## config.mk

```make
export PLATFORM = asap7
export DESIGN_NAME = fl_vframer
export DESIGN_NICKNAME = d
export VERILOG_FILES = /design/src/rtl/fl_vframer.sv
export SDC_FILE = /design/constraint.sdc
export NUM_CORES = 1
export LEC_CHECK = 0
export BUFFER_PORTS_ARGS = -buffer_cell BUFx4_ASAP7_75t_R
export CELL_PAD_IN_SITES_DETAIL_PLACEMENT = 1
export CELL_PAD_IN_SITES_GLOBAL_PLACEMENT = 1
export CORE_ASPECT_RATIO = 1.4
export CORE_MARGIN = 3
export CORE_UTILIZATION = 30
export CORNER = WC
export DETAILED_ROUTE_END_ITERATION = 8
export GPL_ROUTABILITY_DRIVEN = 0
export GPL_TIMING_DRIVEN = 0
export PLACE_DENSITY_LB_ADDON = 0.3
export SYNTH_ARGS = -nofsm -noshare
export SYNTH_HDL_FRONTEND = slang
export SYNTH_SLANG_ARGS = --single-unit
```

## constraint.sdc

```tcl
# times in ps, capacitances in fF
create_clock -name clk -period 740 [get_ports clk]
set_clock_uncertainty 10 [all_clocks]
set_input_delay 37 -clock clk [delete_from_list [all_inputs] [get_ports clk]]
set_output_delay 37 -clock clk [all_outputs]
set_load 0.5 [all_outputs]
```

## src/rtl/fl_vframer.sv

```systemverilog
// Frames an unframed element stream into vectors, flagging the last element of each with out_end.
// 1-cycle registered output; in_ready drops only while a held beat is stalled (no skid buffer).
module fl_vframer #(
    parameter int DATA_WIDTH = 32,
    parameter int LEN_WIDTH  = 16
) (
    input  logic                  clk,
    input  logic                  rst,
    input  logic [LEN_WIDTH-1:0]  cfg_len,
    input  logic                  cfg_valid,
    output logic                  cfg_ready,
    input  logic [DATA_WIDTH-1:0] in_data,
    input  logic                  in_valid,
    output logic                  in_ready,
    output logic [DATA_WIDTH-1:0] out_data,
    output logic                  out_valid,
    input  logic                  out_ready,
    output logic                  out_end,
    output logic                  busy,
    output logic                  cfg_err,
    output logic [LEN_WIDTH-1:0]  vec_count
);

    typedef enum logic {
        ST_IDLE   = 1'b0,
        ST_STREAM = 1'b1
    } state_t;

    state_t                state_q, state_d;
    logic [LEN_WIDTH-1:0]  len_q, len_d;
    logic [LEN_WIDTH-1:0]  cnt_q, cnt_d;
    logic [DATA_WIDTH-1:0] out_data_q, out_data_d;
    logic                  out_valid_q, out_valid_d;
    logic                  out_end_q, out_end_d;
    logic                  cfg_err_q, cfg_err_d;
    logic [LEN_WIDTH-1:0]  vec_count_q, vec_count_d;

    logic cfg_fire;
    logic cfg_zero;
    logic in_fire;
    logic out_fire;
    logic last_elem;

    assign cfg_fire  = cfg_valid && cfg_ready;
    assign cfg_zero  = (cfg_len == '0);
    assign in_fire   = in_valid && in_ready;
    assign out_fire  = out_valid_q && out_ready;
    assign last_elem = (cnt_q == (len_q - LEN_WIDTH'(1)));

    // State register
    always_ff @(posedge clk) begin
        if (rst) begin
            state_q <= ST_IDLE;
        end else begin
            state_q <= state_d;
        end
    end

    // Next-state logic
    always_comb begin
        state_d = state_q;
        case (state_q)
            ST_IDLE: begin
                if (cfg_fire && !cfg_zero) begin
                    state_d = ST_STREAM;
                end
            end
            ST_STREAM: begin
                if (in_fire && last_elem) begin
                    state_d = ST_IDLE;
                end
            end
            default: state_d = ST_IDLE;
        endcase
    end

    // Handshake outputs; in_ready follows out_ready combinationally
    always_comb begin
        cfg_ready = 1'b0;
        in_ready  = 1'b0;
        case (state_q)
            ST_IDLE:   cfg_ready = 1'b1;
            ST_STREAM: in_ready  = !out_valid_q || out_ready;
            default: begin
                cfg_ready = 1'b0;
                in_ready  = 1'b0;
            end
        endcase
        busy = (state_q == ST_STREAM) || out_valid_q;
    end

    always_comb begin
        len_d       = len_q;
        cnt_d       = cnt_q;
        out_data_d  = out_data_q;
        out_valid_d = out_valid_q;
        out_end_d   = out_end_q;
        cfg_err_d   = cfg_fire && cfg_zero;
        vec_count_d = vec_count_q;

        if (cfg_fire && !cfg_zero) begin
            len_d = cfg_len;
            cnt_d = '0;
        end

        // A new beat may load in the same cycle the previous one drains
        if (in_fire) begin
            out_data_d  = in_data;
            out_valid_d = 1'b1;
            out_end_d   = last_elem;
            cnt_d       = cnt_q + LEN_WIDTH'(1);
        end else if (out_fire) begin
            out_valid_d = 1'b0;
            out_end_d   = 1'b0;
        end

        if (out_fire && out_end_q) begin
            vec_count_d = vec_count_q + LEN_WIDTH'(1);
        end
    end

    always_ff @(posedge clk) begin
        if (rst) begin
            len_q       <= '0;
            cnt_q       <= '0;
            out_data_q  <= '0;
            out_valid_q <= 1'b0;
            out_end_q   <= 1'b0;
            cfg_err_q   <= 1'b0;
            vec_count_q <= '0;
        end else begin
            len_q       <= len_d;
            cnt_q       <= cnt_d;
            out_data_q  <= out_data_d;
            out_valid_q <= out_valid_d;
            out_end_q   <= out_end_d;
            cfg_err_q   <= cfg_err_d;
            vec_count_q <= vec_count_d;
        end
    end

    assign out_data  = out_data_q;
    assign out_valid = out_valid_q;
    assign out_end   = out_end_q;
    assign cfg_err   = cfg_err_q;
    assign vec_count = vec_count_q;

endmodule

```

==> metrics, run 1 <==
outcome=complete, no violations; total negative setup slack=0 ps; P per Cell Area=2822 nW/um^2; CTS H-tree lvls=3; Comb pwr share=0.216; number of synthesized register bits=84; starting density of the core=0.3070; Final WS setup=191.2 ps; Mapped Nets=577; antenna-violating nets left=0; die width=18.37 um; Tcrit/Tclk final=0.7416; Critical Path End Type=register; post_cts resized=0; commonest non-fill, non-tap cell in the layout=BUFx4; M3 WL=862 um; share of cells above drive strength 1=0.5407; WHS=11.99 ps; Clock Tree Buf Depth=2; CTS Buf Count=9; CTS tree=done; CP arrival=619 ps; Starting DRT DRC Count=66; cell area after layout=80.80 sq um; HP Class=primary input to register; WL M2=558 um; via/cell ratio=6.113; crit path time final=548.8 ps; hold path cells=4; largest net degree at the start of global routing=14; CP Max Fanout=10; Max Cap Viol=0; R2R setup slack=191 ps; wire per inst=2.243 um; Switching Share=0.2568; DR vias=4750; YS warnings=1; FILL cells=1289; clk root buf=BUFx4; Net Sw Power=0.05856 mW; worst skew pair latency=98 ps; Placement Cell Area=78.79 sq um; # hold bufs at CTS=2; startpoint type of the worst setup path=register; worst-margin pin slew=112.6 ps; Internal=0.1683 mW; clk sinks=84; most frequent CP cell=OR5x1; final WL=1743 um; n_diodes=0; register area share after synthesis=0.3810; final hold violation count=0; critical path's slowest cell=DFFHQNx1; Slew Limit Fails=0; cell total after placement=756; drt first pass iters=4; post-place setup slack=192.2 ps; Crit Path Category=register to register; clock share of power=0.279; WP data required=810 ps; first-pass GRT wire length=2629 um; Global Route Usage Sum=0.04944; Syn Std Cell Area=64.30 sq um; hpwl dp=1428 um; # IOs=107; reg2reg start=out_valid; core footprint=209.4 sq um; FP Rows=63; die height=23.32 um; most frequent cells in the layout=BUFx4 (115), DFFHQNx1 (84), BUFx2 (81), INVx1 (70), OA211x2 (55); Finished Layout Cells=777; DRC errors left=0; headroom to the max-slew limit=0.6482; Post-Syn Area per Cell=0.1227 sq um; RSZ-0062 raised after global routing=false; post-layout total power=0.2280 mW; Post-CTS Setup Bufs=0; Critical R2R Capture=vec_count[15]; synth-to-layout area growth=25.67%; Mapped Cells=524; Leak=1157 nW; Final setup viols=0; Critical Path, Cell by Cell=OR2x2 > OR5x2 > OR5x1 > BUFx6f > OR5x1 > XNOR2x1 > AND2x4; Clock Pin Slew Worst Setup and Hold Paths=39 ps; asr flop ratio synth=0; vias in the first global route=4876; IO Port Bufs=106; Layout Utilization=0.3858; Die ar.=428.5 sq um; M4 wire length=138 um; R2R cell count=7; top_reg_cell synth=DFFHQNx1; grt total ovfl=0; Seq pwr share=0.506; Hold Path End=out_valid; CP max stage delay=108 ps; FMAX=1.822 GHz; synth unique cells=30; hold path start=out_ready; Final nets=699; VDD IR max=0.9308 mV
[how the worst max path moves through the flow]
stage | to | from | cells after the start | slack [ps]
final | vec_count[15] | out_valid | 7 | 191
after global routing | vec_count[15] | out_valid | 7 | 178
after CTS | vec_count[15] | out_valid | 7 | 188
after detailed placement | cnt_q[2] | cfg_len[10] | 8 | 192
after global placement | vec_count[15] | out_valid | 7 | 193
after floorplan | vec_count[15] | out_valid | 7 | 210
[power groups by stage]
stage / clock (mW) / sequential, mW / combinational, mW
floorplan: 0 / 0.119 / 0.0331
global placement: 0 / 0.120 / 0.0486
detailed placement: 0 / 0.120 / 0.0493
CTS: 0.0656 / 0.115 / 0.0497
global route: 0.0690 / 0.116 / 0.0521
finish: 0.0635 / 0.115 / 0.0492
[area by class of cell]
| cell class | instances | area [sq um] | share of cell area |
|---|---|---|---|
| Tap cell | 126 | 3.674 | 0.04547 |
| Inverter | 70 | 3.062 | 0.03789 |
| Buffer | 76 | 5.613 | 0.06947 |
| Clock buffer | 14 | 1.458 | 0.01804 |
| Multi-Input combinational cell | 294 | 31.13 | 0.3852 |
| Timing Repair Buffer | 111 | 11.18 | 0.1384 |
| Clock inverter | 2 | 0.1895 | 0.002346 |
| Sequential cell | 84 | 24.49 | 0.3031 |
[registers in the layout, summed over array words and instances, names as in the netlist]
register,flops
out_data,32
cnt_q,16
len_q,16
vec_count,16
cfg_err,1
out_end,1
out_valid,1
state_q,1
[worst max-delay path, delay by kind of cell, from the launching register on]
| kind | cells | cell delay, ps |
|---|---|---|
| AND/OR/NAND/NOR | 5 | 349 |
| flip-flops | 1 | 108 |
| buffers and inverters | 1 | 37 |
| XOR/XNOR | 1 | 24 |
[synth_stat cells (3+ instances only)]
cell	n	share of area
DFFHQNx1	84	0.38
BUFx2	75	0.085
INVx1	70	0.048
OA211x2	55	0.10
OR2x2	43	0.059
NAND2x1	29	0.039
OR3x1	26	0.035
XNOR2x2	24	0.060
AND3x1	23	0.031
AND2x2	13	0.018
AO21x1	12	0.016
OAI21x1	11	0.020
AOI21x1	10	0.018
OR4x1	9	0.014
NOR2x1	8	0.011
OA21x2	7	0.011
OR5x1	7	0.013
AND5x1	3	0.0054
[kinds of logic after synthesis]
family / after synthesis / synth area share
AND/OR/NAND/NOR: 170 / 0.2463
buffers and inverters: 146 / 0.1349
AO/OA/AOI/OAI: 96 / 0.1676
flip-flops: 84 / 0.3810
XOR/XNOR: 28 / 0.07029
[per-layer routing]
metal  share of wire  global-route usage
M7                 0                   0
M6                 0                   0
M5              0.10             0.03366
M4             0.079             0.02362
M3              0.49              0.1035
M2              0.32             0.08156
(Power assumes the default switching activity.)
==> run 2, diff against run 1 <==
ABC_AREA = 1   (was unset)
clock period = 480 ps   (was 740 ps; I/O delays follow)
==> metrics, run 2 <==
outcome=complete, no violations; commonest non-fill, non-tap cell in the layout=BUFx2; R2R cell count=9; die width=18.61 um; number of synthesized register bits=84; Leak=1233 nW; vias in the first global route=5412; headroom to the max-slew limit=0.6537; total negative setup slack=0 ps; worst-margin pin slew=110.8 ps; WP data required=547 ps; clk root buf=BUFx4; synth-to-layout area growth=36.70%; CTS Buf Count=9; asr flop ratio synth=0; hpwl dp=1459 um; WL M2=583 um; IO Port Bufs=106; Hold Path End=cnt_q[13]; n_diodes=0; M4 wire length=143 um; P per Cell Area=4213 nW/um^2; YS warnings=1; VDD IR max=1.386 mV; share of cells above drive strength 1=0.5614; startpoint type of the worst setup path=register; crit path time final=455.2 ps; Die ar.=440.0 sq um; grt total ovfl=0; CTS H-tree lvls=3; Synth area leaders=DFFHQNx1 (37%), OA21x2 (13%), INVx1 (5.5%); worst skew pair latency=99 ps; FMAX=2.197 GHz; Layout Utilization=0.4197; Syn Std Cell Area=66.75 sq um; Post-Syn Area per Cell=0.1267 sq um; Largest register FFs=32; core footprint=217.4 sq um; largest net degree at the start of global routing=16; Mapped Cells=527; Final setup viols=0; DR vias=5146; # IOs=107; R2R setup slack=25 ps; wire per inst=2.093 um; Critical R2R Capture=cnt_q[10]; Critical Path End Type=register; Clock Tree Buf Depth=2; Finished Layout Cells=885; synth unique cells=33; CP Launch Point=cnt_q[0]; CTS tree=done; Starting DRT DRC Count=72; via/cell ratio=5.815; Mapped Nets=580; hold path start=rst; Synth area leader=DFFHQNx1; most frequent cells in the layout=BUFx2 (135), BUFx4 (115), INVx1 (84), OA21x2 (84), DFFHQNx1 (84); Global Route Usage Sum=0.05170; hold path cells=5; final WL=1852 um; Final nets=805; cell total after placement=761; final hold violation count=0; Slew Limit Fails=0; Clock Pin Slew Worst Setup and Hold Paths=44 ps; HP Class=primary input to register; clk sinks=84; top_reg_cell synth=DFFHQNx1; antenna-violating nets left=0; starting density of the core=0.3070; DRC errors left=0; FP Rows=64; Synth top area share=0.3670; RSZ-0062 raised after global routing=false; CP arrival=523 ps; first-pass GRT wire length=2835 um; M3 WL=960 um; reg2reg start=cnt_q[0]; drt first pass iters=4; Crit Path Category=register to register; CP Max Fanout=5; Max Cap Viol=0; register area share after synthesis=0.3670; die height=23.65 um; Tcrit/Tclk final=0.9483; synth cell count leaders=DFFHQNx1 (84), INVx1 (84), OA21x2 (84)
-- run 2: cell types whose count changed after synthesis, moves of 9 or more --
cell	change
NOR2x2	+9
NAND2x1	+9
OA211x2	-42
OA21x2	+77
XOR2x2	+14
XNOR2x2	-19
NOR2x1	+26
OR2x2	-42
OR3x1	-24
INVx1	+14
BUFx2	-45
AO21x1	+11
-- run 2: area by class of cell --
type,instances,area (sq um)
fillers,1418,126.2
multi-input cells,321,35.78
flip-flops and latches,84,24.49
repair buffers,214,18.69
inverters,89,3.966
well taps,128,3.732
plain buffers,33,2.552
clock buffers,11,1.327
clock inverters,5,0.6998
-- run 2: report_power, final --
group / internal [mW] / switching, mW
Sequential: 0.172 / 0.00519
Combinational: 0.0565 / 0.0413
Clock: 0.0454 / 0.0632
-- run 2: routing by layer --
metal,track usage,part of all wire,up-vias
M6,0,0,0
M5,0.03034,0.089,0
M1,-,-,2129
M3,0.1119,0.52,184
M4,0.02517,0.077,93
M2,0.08424,0.31,2740
M7,0,0,-
-- run 2: critical path, cell delays in order (launching register included) --
cell and delay [ps]:
DFFHQNx1 104, NOR2x2 44, NAND3x2 37, NOR2x2 36
NAND3x2 44, NOR2x2 31, AND3x2 43, INVx2 18
AO21x1 29, AND3x1 35
-- run 2: kinds of logic after synthesis --
family,after synthesis,share of synthesized area
AOI/OAI and AO/OA,146,0.2289
DFF,84,0.3670
buffers and inverters,122,0.09699
and+or+nand+nor,154,0.2567
xor gates and xnor gates,21,0.05046
-- run 2: worst max path at each step --
stage,endpoint,cells past startpoint
floorplan,out_end,10
global placement,out_end,10
detailed placement,out_end,10
CTS,out_data[17],7
global route,out_end,10
finish,cnt_q[10],9
-- run 2: what timing repair did --
item                                   in CTS  in global routing
setup endpoints to repair                   1                 35
gates resized for setup                     0                  3
setup buffers                               1                 14
hold buffers                               92                  1
endpoints found under the hold margin      57                  1
-- run 2: stage by stage --
stage / setup slack, ps / power (mW) / cell area [sq um] / hold WS (ps)
final: 24.81 / 0.3844 / 91.24 / 7.283
after global routing: 2.252 / 0.3976 / 91.24 / 0.5346
after CTS: 0.7385 / 0.3856 / 90.10 / 0.005010
after detailed placement: 7.565 / 0.2711 / 81.30 / 68.54
after global placement: 8.923 / 0.2698 / 81.30 / 68.23
after floorplan: 34.87 / 0.2444 / 66.75 / 27.06
==> run 3, diff against run 2 <==
clock period = 426 ps   (was 480 ps; I/O delays follow)
==> metrics, run 3 (synthesis gave the netlist of run 2 again) <==
Finished Layout Cells=907; critical path's slowest cell=DFFHQNx1; P per Cell Area=5041 nW/um^2; Switching Share=0.2480; first-pass GRT wire length=2893 um; headroom to the max-slew limit=0.6666; clk root buf=BUFx4; FMAX=2.263 GHz; Comb pwr share=0.244; hpwl dp=1461 um; Net Sw Power=0.1178 mW; most frequent cells in the layout=BUFx2 (147), BUFx4 (115), OA21x2 (84), INVx1 (83), DFFHQNx1 (83); drt first pass iters=4; final hold violation count=0; die width=18.61 um; Die ar.=440.0 sq um; CP arrival=506 ps; CTS tree=done; Largest register FFs=32; via/cell ratio=5.798; # IOs=107; grt total ovfl=0; Final WS setup=-15.94 ps; worst skew pair latency=98 ps; Leak=1313 nW; die height=23.65 um; total negative setup slack=-25.41 ps; antenna-violating nets left=0; wire per inst=2.095 um; DR vias=5259; Critical Path End Type=register; final WL=1900 um; Tcrit/Tclk final=1.037; Crit Path Category=register to register; commonest non-fill, non-tap cell in the layout=BUFx2; Final setup viols=2; vias in the first global route=5535; CTS Buf Count=9; largest net degree at the start of global routing=14; most frequent CP cell=NOR2x1; DRC errors left=0; Critical Path, Cell by Cell=BUFx3 > NAND2x1 > NOR2x1 > AND2x4 > NAND2x2 > NOR2x1 > NOR2x1 > NAND2x1 > NOR2x1 > NAND3x1 > OR2x2 > AOI21x1; failing checks=setup timing; outcome=finished with violations; Internal=0.3559 mW; crit path time final=441.9 ps; clock share of power=0.337; Clock Pin Slew Worst Setup and Hold Paths=37 ps; WP data required=490 ps; CP max stage delay=99 ps; IO Port Bufs=106; Starting DRT DRC Count=78; starting density of the core=0.3070; share of cells above drive strength 1=0.5802; synth-to-layout area growth=41.18%; Final nets=829; startpoint type of the worst setup path=register; Slew Limit Fails=0; Global Route Usage Sum=0.05284; CTS H-tree lvls=3; CP Max Fanout=3; worst-margin pin slew=106.7 ps; core footprint=217.4 sq um; n_diodes=0; Clock Tree Buf Depth=2; clk sinks=84; HP Class=primary input to register; FP Rows=64; post-place setup slack=-50.01 ps; RSZ-0062 raised after global routing=true; Layout Utilization=0.4334; cell total after placement=761; VDD IR max=1.858 mV; Seq pwr share=0.418; Max Cap Viol=0
run 3: changes by cell type in the layout (fill, tap and decap cells not counted), moves of 2 or more:
cell	before	now
BUFx3	5	9
BUFx6f	1	4
BUFx2	135	147
BUFx4f	0	6
BUFx24	0	3
NOR2x1	34	31
INVx6	2	0
NOR2x2	9	12
run 3: critical path, delay by kind of cell (launching register included):
family / cells / cell delay [ps]
AOI/OAI and AO/OA: 1 / 19
buffers and inverters: 1 / 42
DFF: 1 / 99
and+or+nand+nor: 10 / 248
run 3: repair_timing:
action                                  4_1_cts  5_1_grt
setup buffers                                33        7
pin swaps                                    12       10
resized for setup                            11       12
endpoints found under the setup margin       49       45
hold buffers                                 92        0
hold endpoints to repair                     56        0
run 3: final cells by class:
type,instances,area [sq um]
plain buffers,33,2.858
clock buffers,14,2.552
fillers,1419,123.2
inverters,89,3.995
multi-input cells,321,35.95
flip-flops and latches,84,24.51
well taps,128,3.732
repair buffers,238,20.63
run 3: power groups by stage:
stage	logic [mW]	registers [mW]	clock network [mW]
CTS	0.115	0.199	0.163
floorplan	0.0682	0.207	0
detailed placement	0.0971	0.208	0
finish	0.116	0.199	0.160
global route	0.122	0.199	0.169
global placement	0.0958	0.208	0
run 3: final timing paths:
| kind | endpoint | depth (start not counted) | slack, ps | startpoint |
|---|---|---|---|---|
| hold reg to reg | vec_count[1] | 1 | 83 | vec_count[1] |
| hold / removal | cfg_err | 4 | 7 | cfg_valid |
| setup reg to reg | out_end | 12 | -16 | len_q[6] |
| setup / recovery | out_end | 12 | -16 | len_q[6] |
run 3: layer usage:
layer / track usage / wire length (um) / vias up
M1: - / - / 2175
M2: 0.08659 / 625 / 2838
M3: 0.1181 / 991 / 155
M4: 0.02499 / 139 / 89
M5: 0.02621 / 143 / 2
M6: 0 / 0 / 0
M7: 0 / 0 / -
run 3: stage by stage:
| stage | hold slack (ps) | total power [mW] | cell area, sq um |
|---|---|---|---|
| after detailed placement | 65.89 | 0.3053 | 81.30 |
| after floorplan | 24.36 | 0.2754 | 66.75 |
| after CTS | 1.791 | 0.4773 | 93.36 |
| after global placement | 65.72 | 0.3039 | 81.30 |
| after global routing | 1.075 | 0.4900 | 94.23 |
| final | 7.170 | 0.4751 | 94.23 |
